## src/rtl/chal_resp_auth_if.sv

```systemverilog
`default_nettype none
// +----------------------------------------------------------------------------+
// | chal_resp_auth_if                                                          |
// | Cipher, byte-stream and status bundle of the challenge-response engine.    |
// | Revision: 1.0                                                              |
// +----------------------------------------------------------------------------+
interface chal_resp_auth_if #(
    parameter int CHAL_BYTES = 16,
    parameter int MAX_FAILS  = 3
);
    localparam int c_chal_w = 8 * CHAL_BYTES;
    localparam int c_fail_w = $clog2(MAX_FAILS + 1);

    logic [c_chal_w-1:0] rand_in;
    logic                cipher_start;
    logic [c_chal_w-1:0] cipher_pt;
    logic [c_chal_w-1:0] cipher_ct;
    logic                cipher_valid;
    logic [7:0]          tx_data;
    logic                tx_valid;
    logic                tx_ready;
    logic [7:0]          rx_data;
    logic                rx_valid;
    logic [7:0]          cmd_data;
    logic                cmd_valid;
    logic                authenticated;
    logic                locked;
    logic [c_fail_w-1:0] fail_count;

    modport master (
        input  rand_in, cipher_ct, cipher_valid, tx_ready, rx_data, rx_valid,
        output cipher_start, cipher_pt, tx_data, tx_valid, cmd_data, cmd_valid,
        output authenticated, locked, fail_count
    );

    modport slave (
        output rand_in, cipher_ct, cipher_valid, tx_ready, rx_data, rx_valid,
        input  cipher_start, cipher_pt, tx_data, tx_valid, cmd_data, cmd_valid,
        input  authenticated, locked, fail_count
    );
endinterface
`default_nettype wire

```

## src/rtl/chal_resp_auth.sv

```systemverilog
`default_nettype none
// +----------------------------------------------------------------------------+
// | chal_resp_auth                                                             |
// | Periodic CHAL:<hex> challenge, streaming RESP:<hex> check, command gate.   |
// | Optional feature macro: AUTH_LOCKOUT_EN (lockout after MAX_FAILS).         |
// | Revision: 1.0                                                              |
// +----------------------------------------------------------------------------+
module chal_resp_auth #(
    parameter int CHAL_BYTES     = 16,
    parameter int PERIOD_CYCLES  = 60000000,
    parameter int TIMEOUT_CYCLES = 60000000,
    parameter int MAX_FAILS      = 3,
    parameter int LOCKOUT_CYCLES = 240000000
) (
    input  wire logic        clk,
    input  wire logic        rst,
    chal_resp_auth_if.master bus
);
    localparam int c_chal_w   = 8 * CHAL_BYTES;
    localparam int c_hex_n    = 2 * CHAL_BYTES;
    localparam int c_last     = 5 + c_hex_n;
    localparam int c_idx_w    = $clog2(c_last + 1);
    localparam int c_fail_w   = $clog2(MAX_FAILS + 1);
    localparam int c_pt_max   = (PERIOD_CYCLES > TIMEOUT_CYCLES) ? PERIOD_CYCLES : TIMEOUT_CYCLES;
    localparam int c_tmr_max  = (c_pt_max > LOCKOUT_CYCLES) ? c_pt_max : LOCKOUT_CYCLES;
    localparam int c_tmr_w    = $clog2(c_tmr_max + 1);

    localparam logic [c_idx_w-1:0]  c_idx_last   = c_idx_w'(c_last);
    localparam logic [c_idx_w-1:0]  c_idx_hex    = c_idx_w'(5);
    localparam logic [c_fail_w-1:0] c_fail_max   = c_fail_w'(MAX_FAILS);
    localparam logic [c_tmr_w-1:0]  c_per_last   = c_tmr_w'(PERIOD_CYCLES - 1);
    localparam logic [c_tmr_w-1:0]  c_tmo_last   = c_tmr_w'(TIMEOUT_CYCLES - 1);
`ifdef AUTH_LOCKOUT_EN
    localparam logic [c_tmr_w-1:0]  c_lock_last  = c_tmr_w'(LOCKOUT_CYCLES - 1);
`endif

    typedef enum logic [2:0] {
        S_IDLE    = 3'd0,
        S_CIPHER  = 3'd1,
        S_SEND    = 3'd2,
        S_WAIT    = 3'd3,
        S_VERIFY  = 3'd4,
        S_LOCKOUT = 3'd5
    } state_t;

    state_t              state_q, state_d;
    logic [c_tmr_w-1:0]  timer_q, timer_d;
    logic [c_chal_w-1:0] pt_q, pt_d;
    logic [c_chal_w-1:0] exp_q, exp_d;
    logic [c_idx_w-1:0]  idx_q, idx_d;
    logic                err_q, err_d;
    logic                auth_q, auth_d;
    logic [c_fail_w-1:0] fail_q, fail_d;
    logic                start_q, start_d;
    logic                cmd_valid_q, cmd_valid_d;
    logic [7:0]          cmd_data_q, cmd_data_d;
`ifdef AUTH_LOCKOUT_EN
    logic                locked_q, locked_d;
`endif
    logic                w_consume;
    logic                w_final;
    logic                w_fail;
    logic [4:0]          w_dec;
    logic [7:0]          w_tx_data;
    logic [c_fail_w-1:0] w_fail_inc;

    // Nibble k of v counted from the most significant end.
    function automatic logic [3:0] nib_at(input logic [c_chal_w-1:0] v, input logic [c_idx_w-1:0] k);
        logic [3:0] r;
        r = '0;
        for (int n = 0; n < c_hex_n; n++) begin
            if (k == c_idx_w'(n)) r = v[c_chal_w-1-4*n -: 4];
        end
        return r;
    endfunction

    // Returns {valid, nibble}; accepts both letter cases.
    function automatic logic [4:0] hex_dec(input logic [7:0] c);
        if (c >= 8'h30 && c <= 8'h39)
            return {1'b1, c[3:0]};
        else if ((c >= 8'h41 && c <= 8'h46) || (c >= 8'h61 && c <= 8'h66))
            return {1'b1, c[3:0] + 4'd9};
        else
            return 5'd0;
    endfunction

    function automatic logic [7:0] hex_enc(input logic [3:0] n);
        return (n < 4'd10) ? {4'h3, n} : (8'h37 + {4'h0, n});
    endfunction

    function automatic logic [7:0] tx_hdr(input logic [c_idx_w-1:0] k);
        case (int'(k))
            0:       return 8'h43;
            1:       return 8'h48;
            2:       return 8'h41;
            3:       return 8'h4C;
            default: return 8'h3A;
        endcase
    endfunction

    function automatic logic [7:0] rx_hdr(input logic [c_idx_w-1:0] k);
        case (int'(k))
            1:       return 8'h45;
            2:       return 8'h53;
            3:       return 8'h50;
            default: return 8'h3A;
        endcase
    endfunction

    assign w_fail_inc = (fail_q == c_fail_max) ? fail_q : fail_q + c_fail_w'(1);

    always_comb begin
        state_d     = state_q;
        timer_d     = timer_q;
        pt_d        = pt_q;
        exp_d       = exp_q;
        idx_d       = idx_q;
        err_d       = err_q;
        auth_d      = auth_q;
        fail_d      = fail_q;
        start_d     = 1'b0;
        cmd_valid_d = 1'b0;
        cmd_data_d  = cmd_data_q;
`ifdef AUTH_LOCKOUT_EN
        locked_d    = locked_q;
`endif
        w_consume   = 1'b0;
        w_final     = 1'b0;
        w_fail      = 1'b0;
        w_dec       = hex_dec(bus.rx_data);

        case (state_q)
            S_IDLE: begin
                if (timer_q == c_per_last) begin
                    pt_d    = bus.rand_in;
                    timer_d = '0;
                    start_d = 1'b1;
                    state_d = S_CIPHER;
                end else begin
                    timer_d = timer_q + 1'b1;
                end
            end
            S_CIPHER: begin
                if (bus.cipher_valid) begin
                    exp_d   = bus.cipher_ct;
                    idx_d   = '0;
                    state_d = S_SEND;
                end
            end
            S_SEND: begin
                if (bus.tx_ready) begin
                    if (idx_q == c_idx_last) begin
                        timer_d = '0;
                        idx_d   = '0;
                        err_d   = 1'b0;
                        state_d = S_WAIT;
                    end else begin
                        idx_d = idx_q + 1'b1;
                    end
                end
            end
            S_WAIT: begin
                timer_d = timer_q + 1'b1;
                // Until an 'R' arrives the parser is idle and bytes pass through.
                if (bus.rx_valid && ((idx_q != '0) || (bus.rx_data == 8'h52))) begin
                    w_consume = 1'b1;
                    idx_d     = idx_q + 1'b1;
                    if (idx_q == c_idx_last) begin
                        w_final = 1'b1;
                        state_d = S_VERIFY;
                        if (bus.rx_data != 8'h0A) err_d = 1'b1;
                    end else if (idx_q >= c_idx_hex) begin
                        if (!w_dec[4] || (w_dec[3:0] != nib_at(exp_q, idx_q - c_idx_hex)))
                            err_d = 1'b1;
                    end else if (idx_q != '0) begin
                        if (bus.rx_data != rx_hdr(idx_q)) err_d = 1'b1;
                    end
                end
                if (!w_final && (timer_q == c_tmo_last)) w_fail = 1'b1;
            end
            S_VERIFY: begin
                if (err_q) begin
                    w_fail = 1'b1;
                end else begin
                    auth_d  = 1'b1;
                    fail_d  = '0;
                    timer_d = '0;
                    state_d = S_IDLE;
                end
            end
`ifdef AUTH_LOCKOUT_EN
            S_LOCKOUT: begin
                if (timer_q == c_lock_last) begin
                    locked_d = 1'b0;
                    fail_d   = '0;
                    timer_d  = '0;
                    state_d  = S_IDLE;
                end else begin
                    timer_d = timer_q + 1'b1;
                end
            end
`endif
            default: begin
                timer_d = '0;
                state_d = S_IDLE;
            end
        endcase

        if (w_fail) begin
            auth_d  = 1'b0;
            fail_d  = w_fail_inc;
            timer_d = '0;
            state_d = S_IDLE;
`ifdef AUTH_LOCKOUT_EN
            if (w_fail_inc == c_fail_max) begin
                state_d  = S_LOCKOUT;
                locked_d = 1'b1;
            end
`endif
        end

        if (bus.rx_valid && auth_q && !w_consume) begin
            cmd_valid_d = 1'b1;
            cmd_data_d  = bus.rx_data;
        end
    end

    always_comb begin
        w_tx_data = 8'h00;
        if (state_q == S_SEND) begin
            if (idx_q < c_idx_hex)
                w_tx_data = tx_hdr(idx_q);
            else if (idx_q == c_idx_last)
                w_tx_data = 8'h0A;
            else
                w_tx_data = hex_enc(nib_at(pt_q, idx_q - c_idx_hex));
        end
    end

    always_ff @(posedge clk) begin
        if (rst) begin
            state_q     <= S_IDLE;
            timer_q     <= '0;
            pt_q        <= '0;
            exp_q       <= '0;
            idx_q       <= '0;
            err_q       <= 1'b0;
            auth_q      <= 1'b0;
            fail_q      <= '0;
            start_q     <= 1'b0;
            cmd_valid_q <= 1'b0;
            cmd_data_q  <= 8'h00;
`ifdef AUTH_LOCKOUT_EN
            locked_q    <= 1'b0;
`endif
        end else begin
            state_q     <= state_d;
            timer_q     <= timer_d;
            pt_q        <= pt_d;
            exp_q       <= exp_d;
            idx_q       <= idx_d;
            err_q       <= err_d;
            auth_q      <= auth_d;
            fail_q      <= fail_d;
            start_q     <= start_d;
            cmd_valid_q <= cmd_valid_d;
            cmd_data_q  <= cmd_data_d;
`ifdef AUTH_LOCKOUT_EN
            locked_q    <= locked_d;
`endif
        end
    end

    assign bus.cipher_start  = start_q;
    assign bus.cipher_pt     = pt_q;
    assign bus.tx_valid      = (state_q == S_SEND);
    assign bus.tx_data       = w_tx_data;
    assign bus.cmd_valid     = cmd_valid_q;
    assign bus.cmd_data      = cmd_data_q;
    assign bus.authenticated = auth_q;
    assign bus.fail_count    = fail_q;
`ifdef AUTH_LOCKOUT_EN
    assign bus.locked        = locked_q;
`else
    assign bus.locked        = 1'b0;
`endif
endmodule
`default_nettype wire

```

## src/flat_wrapper.sv

```systemverilog
// flat-port wrapper written by rule: the top's interface ports become plain ports
module chal_resp_auth_flat 
#(
    parameter int CHAL_BYTES     = 16,
    parameter int PERIOD_CYCLES  = 60000000,
    parameter int TIMEOUT_CYCLES = 60000000,
    parameter int MAX_FAILS      = 3,
    parameter int LOCKOUT_CYCLES = 240000000
)
  (clk, rst, bus_rand_in, bus_cipher_ct, bus_cipher_valid, bus_tx_ready, bus_rx_data, bus_rx_valid, bus_cipher_start, bus_cipher_pt, bus_tx_data, bus_tx_valid, bus_cmd_data, bus_cmd_valid, bus_authenticated, bus_locked, bus_fail_count);
  chal_resp_auth_if #(.CHAL_BYTES(CHAL_BYTES), .MAX_FAILS(MAX_FAILS)) bus_i ();
  input  wire logic clk;
  input  wire logic rst;
  input wire logic [$bits(bus_i.rand_in)-1:0] bus_rand_in;
  input wire logic [$bits(bus_i.cipher_ct)-1:0] bus_cipher_ct;
  input wire logic [$bits(bus_i.cipher_valid)-1:0] bus_cipher_valid;
  input wire logic [$bits(bus_i.tx_ready)-1:0] bus_tx_ready;
  input wire logic [$bits(bus_i.rx_data)-1:0] bus_rx_data;
  input wire logic [$bits(bus_i.rx_valid)-1:0] bus_rx_valid;
  output wire logic [$bits(bus_i.cipher_start)-1:0] bus_cipher_start;
  output wire logic [$bits(bus_i.cipher_pt)-1:0] bus_cipher_pt;
  output wire logic [$bits(bus_i.tx_data)-1:0] bus_tx_data;
  output wire logic [$bits(bus_i.tx_valid)-1:0] bus_tx_valid;
  output wire logic [$bits(bus_i.cmd_data)-1:0] bus_cmd_data;
  output wire logic [$bits(bus_i.cmd_valid)-1:0] bus_cmd_valid;
  output wire logic [$bits(bus_i.authenticated)-1:0] bus_authenticated;
  output wire logic [$bits(bus_i.locked)-1:0] bus_locked;
  output wire logic [$bits(bus_i.fail_count)-1:0] bus_fail_count;
  assign bus_i.rand_in = bus_rand_in;
  assign bus_i.cipher_ct = bus_cipher_ct;
  assign bus_i.cipher_valid = bus_cipher_valid;
  assign bus_i.tx_ready = bus_tx_ready;
  assign bus_i.rx_data = bus_rx_data;
  assign bus_i.rx_valid = bus_rx_valid;
  assign bus_cipher_start = bus_i.cipher_start;
  assign bus_cipher_pt = bus_i.cipher_pt;
  assign bus_tx_data = bus_i.tx_data;
  assign bus_tx_valid = bus_i.tx_valid;
  assign bus_cmd_data = bus_i.cmd_data;
  assign bus_cmd_valid = bus_i.cmd_valid;
  assign bus_authenticated = bus_i.authenticated;
  assign bus_locked = bus_i.locked;
  assign bus_fail_count = bus_i.fail_count;
  chal_resp_auth #(.CHAL_BYTES(CHAL_BYTES), .PERIOD_CYCLES(PERIOD_CYCLES), .TIMEOUT_CYCLES(TIMEOUT_CYCLES), .MAX_FAILS(MAX_FAILS), .LOCKOUT_CYCLES(LOCKOUT_CYCLES)) u_core (.clk(clk), .rst(rst), .bus(bus_i));
endmodule
```

## config.mk

```make
export PLATFORM = ihp-sg13g2
export DESIGN_NAME = chal_resp_auth_flat
export DESIGN_NICKNAME = d
export VERILOG_FILES = /design/src/rtl/chal_resp_auth_if.sv /design/src/rtl/chal_resp_auth.sv /design/src/flat_wrapper.sv
export SDC_FILE = /design/constraint.sdc
export NUM_CORES = 1
export LEC_CHECK = 0
export BUFFER_PORTS_ARGS = -buffer_cell sg13g2_buf_2
export CAP_MARGIN = 10
export CORE_ASPECT_RATIO = 2
export CORE_MARGIN = 30
export CORE_UTILIZATION = 55
export CTS_CLUSTER_SIZE = 4
export DETAILED_ROUTE_END_ITERATION = 7
export PLACE_DENSITY = 0.91
export SLEW_MARGIN = 0
export SYNTH_ARGS = -nofsm -noshare
export SYNTH_HDL_FRONTEND = slang
export SYNTH_SLANG_ARGS = --single-unit
```

## constraint.sdc

```tcl
create_clock -name clk -period 2.1 [get_ports clk]
set_clock_uncertainty 0.05 [all_clocks]
set_input_delay 0.21 -clock clk [delete_from_list [all_inputs] [get_ports clk]]
set_output_delay 0.21 -clock clk [all_outputs]
set_load 0.1 [all_outputs]
```

# After elaboration in Yosys (flattened, before gate mapping)

Cells that the tools add are included.

Word-level logic and storage cells: 243
Register bits: 307
Bits in writable memories: 0
Bits in read-only memories: 0
Latch bits: 0
Memories: 0

Shift operators: 0
$lt $le $gt $ge: 9
Div/mod/pow operators: 0
Add/sub/neg operators: 6
Mux-type cells: 126
Bitwise gates (word level): 3
Multiply operators: 0
Eq/ne operators: 58
Reduce and logical (&&, ||, !) cells: 30

Operator list:

| operator                | count |
|---|---|
| $mux W4                 | 71 |
| $pmux W28 S5            | 1 |
| $mux W28                | 4 |
| $eq A6 B5 Y1 const B    | 16 |
| $mux W8                 | 9 |
| $eq A6 B4 Y1 const B    | 8 |
| $add A28 B1 Y28 const B | 1 |
| $eq A28 B26 Y1 const B  | 1 |
| $pmux W7 S4             | 1 |
| $eq A6 B2 Y1 const B    | 4 |
| $eq A6 B3 Y1 const B    | 4 |
| $mux W6                 | 4 |
| $mux W3                 | 7 |
| $pmux W7 S3             | 1 |
| $mux W1                 | 18 |
| $pmux W6 S3             | 1 |
| $ge A8 B7 Y1 const B    | 2 |
| $le A8 B7 Y1 const B    | 2 |
| $pmux W3 S5             | 1 |
| $eq A6 B1 Y1 const B    | 2 |
| $logic_not A6 Y1        | 2 |
| $mux W5                 | 2 |
| $ne A2 B2 Y1 const B    | 5 |
| $eq A8 B7 Y1 const B    | 1 |
| other kinds (38)        | 64 |

# Longest topological paths before layout

Gate-level depths: netlist (run 1).

Word-level depth: 45
Mapped depth: 13

# Least setup slack after synthesis (run 1)

No wires, ideal clock.

Path type: reg-to-output
Start: register u_core.idx_q[5]
End: output bus_tx_data[5]
Required time: 1,840 ps
Data arrival time: 2,499 ps
Slack: -659 ps
Cell stages (with the launch flop): 14
Cells stage by stage: dfrbpq_1 buf_16 nand2b_1 buf_2 buf_4 nor3_1 a22oi_1 nand4_1 or4_1 buf_1 o21ai_1 a22oi_1 nor2_1 buf_1

Cells in the longest elaborated chain, start to end: 42

Ends and longest elaborated chain:

| what                                                 | line                  | RTL |
|---|---|---|
| start, declared                                      | chal_resp_auth.sv:50  | `logic [c_idx_w-1:0] idx_q, idx_d;` |
| start signal, assigned                               | chal_resp_auth.sv:261 | `idx_q <= idx_d;` |
| $sub A6 B3 Y6                                        | chal_resp_auth.sv:236 | `w_tx_data = hex_enc(nib_at(pt_q, idx_q - c_idx_hex));` |
| $logic_not A6 Y1                                     | chal_resp_auth.sv:72  | `if (k == c_idx_w'(n)) r = v[c_chal_w-1-4*n -: 4];` |
| $mux W4 (32 in series)                               | chal_resp_auth.sv:72  |  |
| $mux W4                                              | chal_resp_auth.sv:233 | `else if (idx_q == c_idx_last)` |
| $mux W4                                              | chal_resp_auth.sv:231 | `if (idx_q < c_idx_hex)` |
| $mux W4                                              | chal_resp_auth.sv:230 | `if (state_q == S_SEND) begin` |
| $add A6 B4 Y7 / $lt A4 B4 Y1 (equally long branches) | chal_resp_auth.sv:88  | `return (n < 4'd10) ? {4'h3, n} : (8'h37 + {4'h0, n});` |
| $mux W8                                              | chal_resp_auth.sv:88  |  |
| $mux W8                                              | chal_resp_auth.sv:233 |  |
| $mux W8 *                                            | chal_resp_auth.sv:231 |  |
| $mux W8 *                                            | chal_resp_auth.sv:230 |  |
| end, declared                                        | flat_wrapper.sv:22    | `output wire logic [$bits(bus_i.tx_data)-1:0] bus_tx_data;` |

Mark *: on every way between the ends. The rest lies on a longest branch, timed or not. The select of a mux whose other input is x is not followed.

# Worst setup path in the final report (run 1)

Start: register u_core.idx_q[3]
End: output bus_tx_data[0]

The elaborated chain is that of the path after synthesis.

==> results of run 1 <==
-- synth_stat cells, types with 3 or more instances --
cell type | count | area, um2
a21o_1 | 8 | 102
a21oi_1 | 286 | 2590
a221oi_1 | 8 | 116
a22oi_1 | 86 | 933
and2_1 | 16 | 145
and3_1 | 4 | 50.8
and4_1 | 17 | 247
buf_1 | 123 | 893
buf_2 | 22 | 200
buf_4 | 7 | 102
buf_8 | 5 | 118
dfrbpq_1 | 307 | 15000
inv_1 | 25 | 136
mux2_1 | 23 | 417
mux4_1 | 6 | 229
nand2_1 | 545 | 3960
nand2b_1 | 21 | 191
nand3_1 | 22 | 200
nand3b_1 | 6 | 76.2
nand4_1 | 79 | 860
nor2_1 | 59 | 428
nor2b_1 | 15 | 136
nor2b_2 | 3 | 38.1
nor3_1 | 42 | 381
nor4_1 | 13 | 142
o21ai_1 | 17 | 154
or2_1 | 12 | 109
or3_1 | 5 | 63.5
or4_1 | 9 | 131
xnor2_1 | 14 | 203
xor2_1 | 16 | 232
-- flip-flops by register name (all words and copies together) (netlist names) --
register,count
u_core.err_q,1
u_core.bus.cipher_start,1
u_core.bus.fail_count,2
u_core.exp_q,128
u_core.idx_q,6
u_core.bus.cipher_pt,128
u_core.timer_q,28
u_core.bus.authenticated,1
u_core.bus.cmd_valid,1
u_core.bus.cmd_data,8
u_core.state_q,3
-- cell families (layout without fill, tap and decap cells) --
kind of cell | Yosys count | in the layout | share of synthesized area
other cells | 2 | 309 | 0.000503
xor+xnor | 30 | 30 | 0.0151
buf+inv | 184 | 941 | 0.0533
compound gates | 407 | 407 | 0.136
flops | 307 | 307 | 0.521
mux | 29 | 29 | 0.0224
simple gates | 874 | 874 | 0.251
-- path summary, 6_finish.rpt --
kind,startpoint,to,slack [ns],cells after the start
setup / recovery,u_core.idx_q[3]$_SDFFE_PP0P_,bus_tx_data[0],-0.52,12
hold / removal,bus_rand_in[113],u_core.bus.cipher_pt[113]$_SDFFE_PP0P_,0.03,3
setup reg to reg,u_core.idx_q[1]$_SDFFE_PP0P_,u_core.err_q$_SDFFE_PP0P_,-0.15,11
hold reg to reg,u_core.exp_q[35]$_SDFFE_PP0P_,u_core.exp_q[35]$_SDFFE_PP0P_,0.26,2
-- timing repair --
action / in CTS / in global routing
endpoints found under the setup margin: 31 / 136
hold buffers: 72 / 4
setup buffers: 27 / 33
pin swaps: 28 / 43
gates resized for setup: 62 / 57
endpoints found under the hold margin: 72 / 4
-- power breakdown --
part	internal (mW)	switching (mW)
registers	7.94	0.00285
logic	0.229	0.294
clock network	6.69	2.73
-- per-layer routing --
layer   routed length [um]  share of wire  GRT usage  vias up
Metal4               32700           0.24     0.0942      437
Metal2               51300           0.38      0.441     9941
Metal5                1890          0.014    0.00223        -
Metal1                   -              -          -     8390
Metal3               48800           0.36      0.245     3003
-- through the flow --
step           setup TNS (ns)  instances  cell area [um2]
2_1_floorplan          -0.435       2140            31100
6_report                -4.04       2897            42500
5_1_grt                 -5.29       2897            42500
4_1_cts                 -1.69       2862            41900
3_3_place_gp           -0.146       2663            35800
3_5_place_dp            -1.06       2665            35800
-- area by class of cell --
class / count / area [um2] / area share
Clock inverter: 1 / 5.44 / 0.000128
Timing Repair Buffer: 818 / 8080 / 0.190
Multi-Input combinational cell: 1340 / 12600 / 0.296
Sequential cell: 307 / 15100 / 0.354
Inverter: 25 / 136 / 0.00320
Tie cell: 309 / 2240 / 0.0528
Clock buffer: 97 / 4400 / 0.104
-- worst reg2reg max path, stage by stage (launching register included) --
cell and delay (ns):
dfrbpq_2 0.23, buf_1 0.17, nor2b_2 0.12, buf_1 0.20, buf_1 0.17, and4_1 0.12
nor4_1 0.18, nand4_1 0.20, nor3_1 0.24, xnor2_1 0.17, nor4_2 0.17, o21ai_1 0.12
==> impl_metrics.tcl, run 1 <==
set metrics [dict create \
    cap_viol_max_count 0 \
    hold_viol 0 \
    timing.final.crit_share 1.25 \
    route.detailed.drc 0 \
    antenna_cells 0 \
    drive_gt1_frac 0.234 \
    synth_cells 1833 \
    vias_per_cell 7.52 \
    io_buffer_count 417 \
    crit_required_ns 1.84 \
    tritoncts "done" \
    numCtsBuffers 94 \
    clk_pin_slew_worst_paths_ns 0.02 \
    rows 85 \
    synth_seq_cells 307 \
    wl_mm 135 \
    cts.htree.levels 4 \
    drt_iter0_markers 3003 \
    p_per_area_nw_per_um2 421 \
    antenna_found_initial 0 \
    p_total_mw 17.9 \
    peakVddDrop_mv 13.7 \
    clock-sinks 307 \
    cp_top_family "simple AND/OR/NAND/NOR gates" \
    start_kind "flip-flop" \
    grt_pass1_wl_mm 172 \
    fmax_ghz 0.381 \
    setup_viol 19 \
    final_util 0.820 \
    initial_core_util 0.557 \
    vias 21800 \
    final_cell_mix "nand2_1, buf_2, tiehi, dfrbpq_1, a21oi_1" \
    slew_viol_final 0 \
    finalCriticalPeriod_ns 2.62 \
    dieArea_um2 85200 \
    dp_hpwl_mm 84.2 \
    worst-path-buf-inv 4 \
    nFillCells 1526 \
    clock_latency_ns 0.33 \
    grt_pass1_vias 19300 \
    crit_path_end_kind "primary output" \
    critical_path_class "reg -> out" \
    path_cells "or2_2 > buf_1 > nor3_2 > a22oi_1 > nand4_1 > or4_1 > o21ai_1 > buf_2 > buf_2 > xor2_1 > a21oi_2 > buf_16" \
    gpl.final_weighted_congestion 0.662 \
    ys_warn_count 1 \
    worst_hold_path_type "in -> reg" \
    leakage_nw 1030 \
    synth_cell_types 41 \
    wl_per_cell_um 46.5 \
    grt_max_degree 17 \
    grt.total_usage 0.189 \
    outcome "complete, but fails checks" \
    firstDrtPassIters 5 \
    cp_max_fo 8 \
    yosysSeqAreaShare 0.521 \
    max_slew_margin 0.865 \
    rsz0062_at_grt "true" \
    finalWorstSetupSlack_ns -0.523 \
    layout_commonest_cell "nand2_1" \
    max_stage_delay_ns 0.34 \
    slowest_stage "or4_1" \
    hold_slack_ns 0.0263 \
    syn_area_um2 28800 \
    tightest_slew_ns 0.337 \
    die_w_um 222 \
    syn2layout_area_growth_pct 47.2 \
    ant_nets 0 \
    pre_cts_slack_ns -0.125 \
    violations "max-fanout violations, negative setup slack" \
    tap_cells 0 \
    grt_overflow_total 0 \
    clk_root_buffer_cell "buf_16" \
    synthFlopType "dfrbpq_1" \
    ios 420 \
    clk_path_buf_depth 3 \
    drv_fanout 1 \
    postSynthAreaPerCell_um2 15.7 \
    coreArea_um2 51800 \
    final_nets 3164 \
    arrival_ns 2.36 \
    path_common_cell "buf_2" \
    die_h_um 384 \
]
(Power assumes the default switching activity.)
==> run 2, diff against run 1 <==
--- a/constraint.sdc
+++ b/constraint.sdc
@@ -4,2 +4,2 @@
 set_output_delay 0.21 -clock clk [all_outputs]
-set_load 0.1 [all_outputs]
+set_load 0.02 [all_outputs]
==> impl_metrics.tcl, run 2 (synthesized netlist as in run 1, its figures left out) <==
set metrics [dict create \
    numCtsBuffers 94 \
    clk_pin_slew_worst_paths_ns 0.02 \
    p_total_mw 18.1 \
    hp-start "bus_rand_in[18]" \
    grt.total_usage 0.204 \
    drive_gt1_frac 0.224 \
    setup_viol 33 \
    max_stage_delay_ns 0.39 \
    gpl.final_weighted_congestion 0.651 \
    crit_required_ns 1.84 \
    vias_per_cell 8.06 \
    io_buffer_count 417 \
    cts.htree.levels 4 \
    nFillCells 1305 \
    syn2layout_area_growth_pct 49.8 \
    arrival_ns 2.52 \
    tightest_slew_ns 0.417 \
    final_nets 3228 \
    max_slew_margin 0.834 \
    final_cell_mix "nand2_1, buf_2, tiehi, dfrbpq_1, a21oi_1" \
    p_per_area_nw_per_um2 419 \
    grt_pass1_vias 20200 \
    critical_path_class "reg -> out" \
    grt_max_degree 17 \
    route.detailed.drc 81 \
    tritoncts "done" \
    slew_viol_final 0 \
    ant_nets 0 \
    grt_pass1_wl_mm 186 \
    timing.final.crit_share 1.32 \
    dp_hpwl_mm 83.6 \
    peakVddDrop_mv 8.41 \
    clock-sinks 307 \
    clock_latency_ns 0.39 \
    finalCriticalPeriod_ns 2.78 \
    ios 420 \
    coreArea_um2 51800 \
    worst_hold_path_type "in -> reg" \
    path_cells "buf_1 > nand2b_2 > nor3_2 > a22oi_1 > nand4_1 > or4_1 > o21ai_1 > xor2_1 > a21oi_2 > buf_8" \
    firstDrtPassIters 8 \
    tap_cells 0 \
    layout_commonest_cell "nand2_1" \
    drv_fanout 1 \
    cap_viol_max_count 0 \
    clk_path_buf_depth 3 \
    crit_path_end_kind "primary output" \
    initial_core_util 0.557 \
    die_w_um 222 \
    finalWorstSetupSlack_ns -0.681 \
    hold_slack_ns -0.00396 \
    grt_overflow_total 0 \
    hold_end "u_core.bus.cipher_pt[18]$_SDFFE_PP0P_" \
    rsz0062_at_grt "true" \
    dieArea_um2 85200 \
    cp_max_fo 5 \
    antenna_found_initial 0 \
    vias 23900 \
    holdPathStages 3 \
    die_h_um 384 \
    leakage_nw 1030 \
    rows 85 \
    fmax_ghz 0.360 \
    clk_root_buffer_cell "buf_16" \
    antenna_cells 0 \
    drt_iter0_markers 4566 \
    multiInputGateArea_um2 12600 \
    slowest_stage "nand4_1" \
    r2r_start "u_core.idx_q[0]$_SDFFE_PP0P_" \
    place_area_um2 35600 \
    regArea_um2 15100 \
    outcome "complete, but fails checks" \
    hold_viol 2 \
    violations "design-rule violations, negative hold slack, max-fanout violations, negative setup slack" \
    regToRegSetupSlack_ns -0.23 \
    reg2reg_depth 11 \
    start_kind "flip-flop" \
    rr_endpoint "u_core.idx_q[3]$_SDFFE_PP0P_" \
    stdcell_area_um2 43200 \
    wl_per_cell_um 51.6 \
    wl_mm 153 \
]
-- run 2: final cells by class --
cell class,instances,area share
Clock buffer,97,0.102
Clock inverter,1,0.000126
Inverter,25,0.00315
Multi-Input combinational cell,1340,0.291
Sequential cell,307,0.348
Tie cell,309,0.0519
Timing Repair Buffer,882,0.204
-- run 2: report_power, final --
part | internal, mW | switching (mW)
registers | 7.93 | 0.00361
clock network | 6.69 | 2.88
logic | 0.281 | 0.319
-- run 2: worst max-delay path: cells and delay by family, from the launching register on --
family,cells,cell delay (ns)
flops,1,0.24
compound gates,3,0.47
buf+inv,2,0.25
xor+xnor,1,0.22
simple gates,4,0.95
-- run 2: per-stage QoR --
step           setup slack, ns  setup TNS (ns)  hold slack [ns]  std cells  utilization
2_1_floorplan            0.125               0            0.225       2140            -
3_3_place_gp           -0.0140         -0.0140            0.234       2662        0.686
3_5_place_dp            -0.115          -0.432            0.241       2663        0.686
4_1_cts                 -0.224           -1.43         0.000115       2925        0.822
5_1_grt                 -0.618           -6.02          -0.0452       2961        0.834
6_report                -0.681           -6.09         -0.00396       2961        0.834
-- run 2: how the worst max path moves through the flow --
stage | start | end | cells after the start
finish | u_core.idx_q[0]$_SDFFE_PP0P_ | bus_tx_data[0] | 10
global route | u_core.idx_q[0]$_SDFFE_PP0P_ | bus_tx_data[0] | 10
CTS | u_core.idx_q[1]$_SDFFE_PP0P_ | bus_tx_data[0] | 11
detailed placement | u_core.idx_q[2]$_SDFFE_PP0P_ | bus_tx_data[0] | 12
global placement | u_core.idx_q[3]$_SDFFE_PP0P_ | bus_tx_data[0] | 12
floorplan | u_core.idx_q[3]$_SDFFE_PP0P_ | bus_tx_data[5] | 13
-- run 2: repair_timing --
item | in CTS | in global routing
setup buffers | 47 | 24
setup endpoints to repair | 21 | 97
hold buffers | 117 | 12
hold endpoints to repair | 117 | 12
pin swaps | 30 | 32
gates resized for setup | 68 | 46
-- run 2: layer usage --
metal | wire length [um] | track usage | up-vias | part of all wire
Metal2 | 56400 | 0.479 | 10900 | 0.37
Metal3 | 51500 | 0.250 | 3567 | 0.34
Metal4 | 41100 | 0.119 | 874 | 0.27
Metal5 | 3700 | 0.00128 | - | 0.024
Metal1 | - | - | 8521 | -
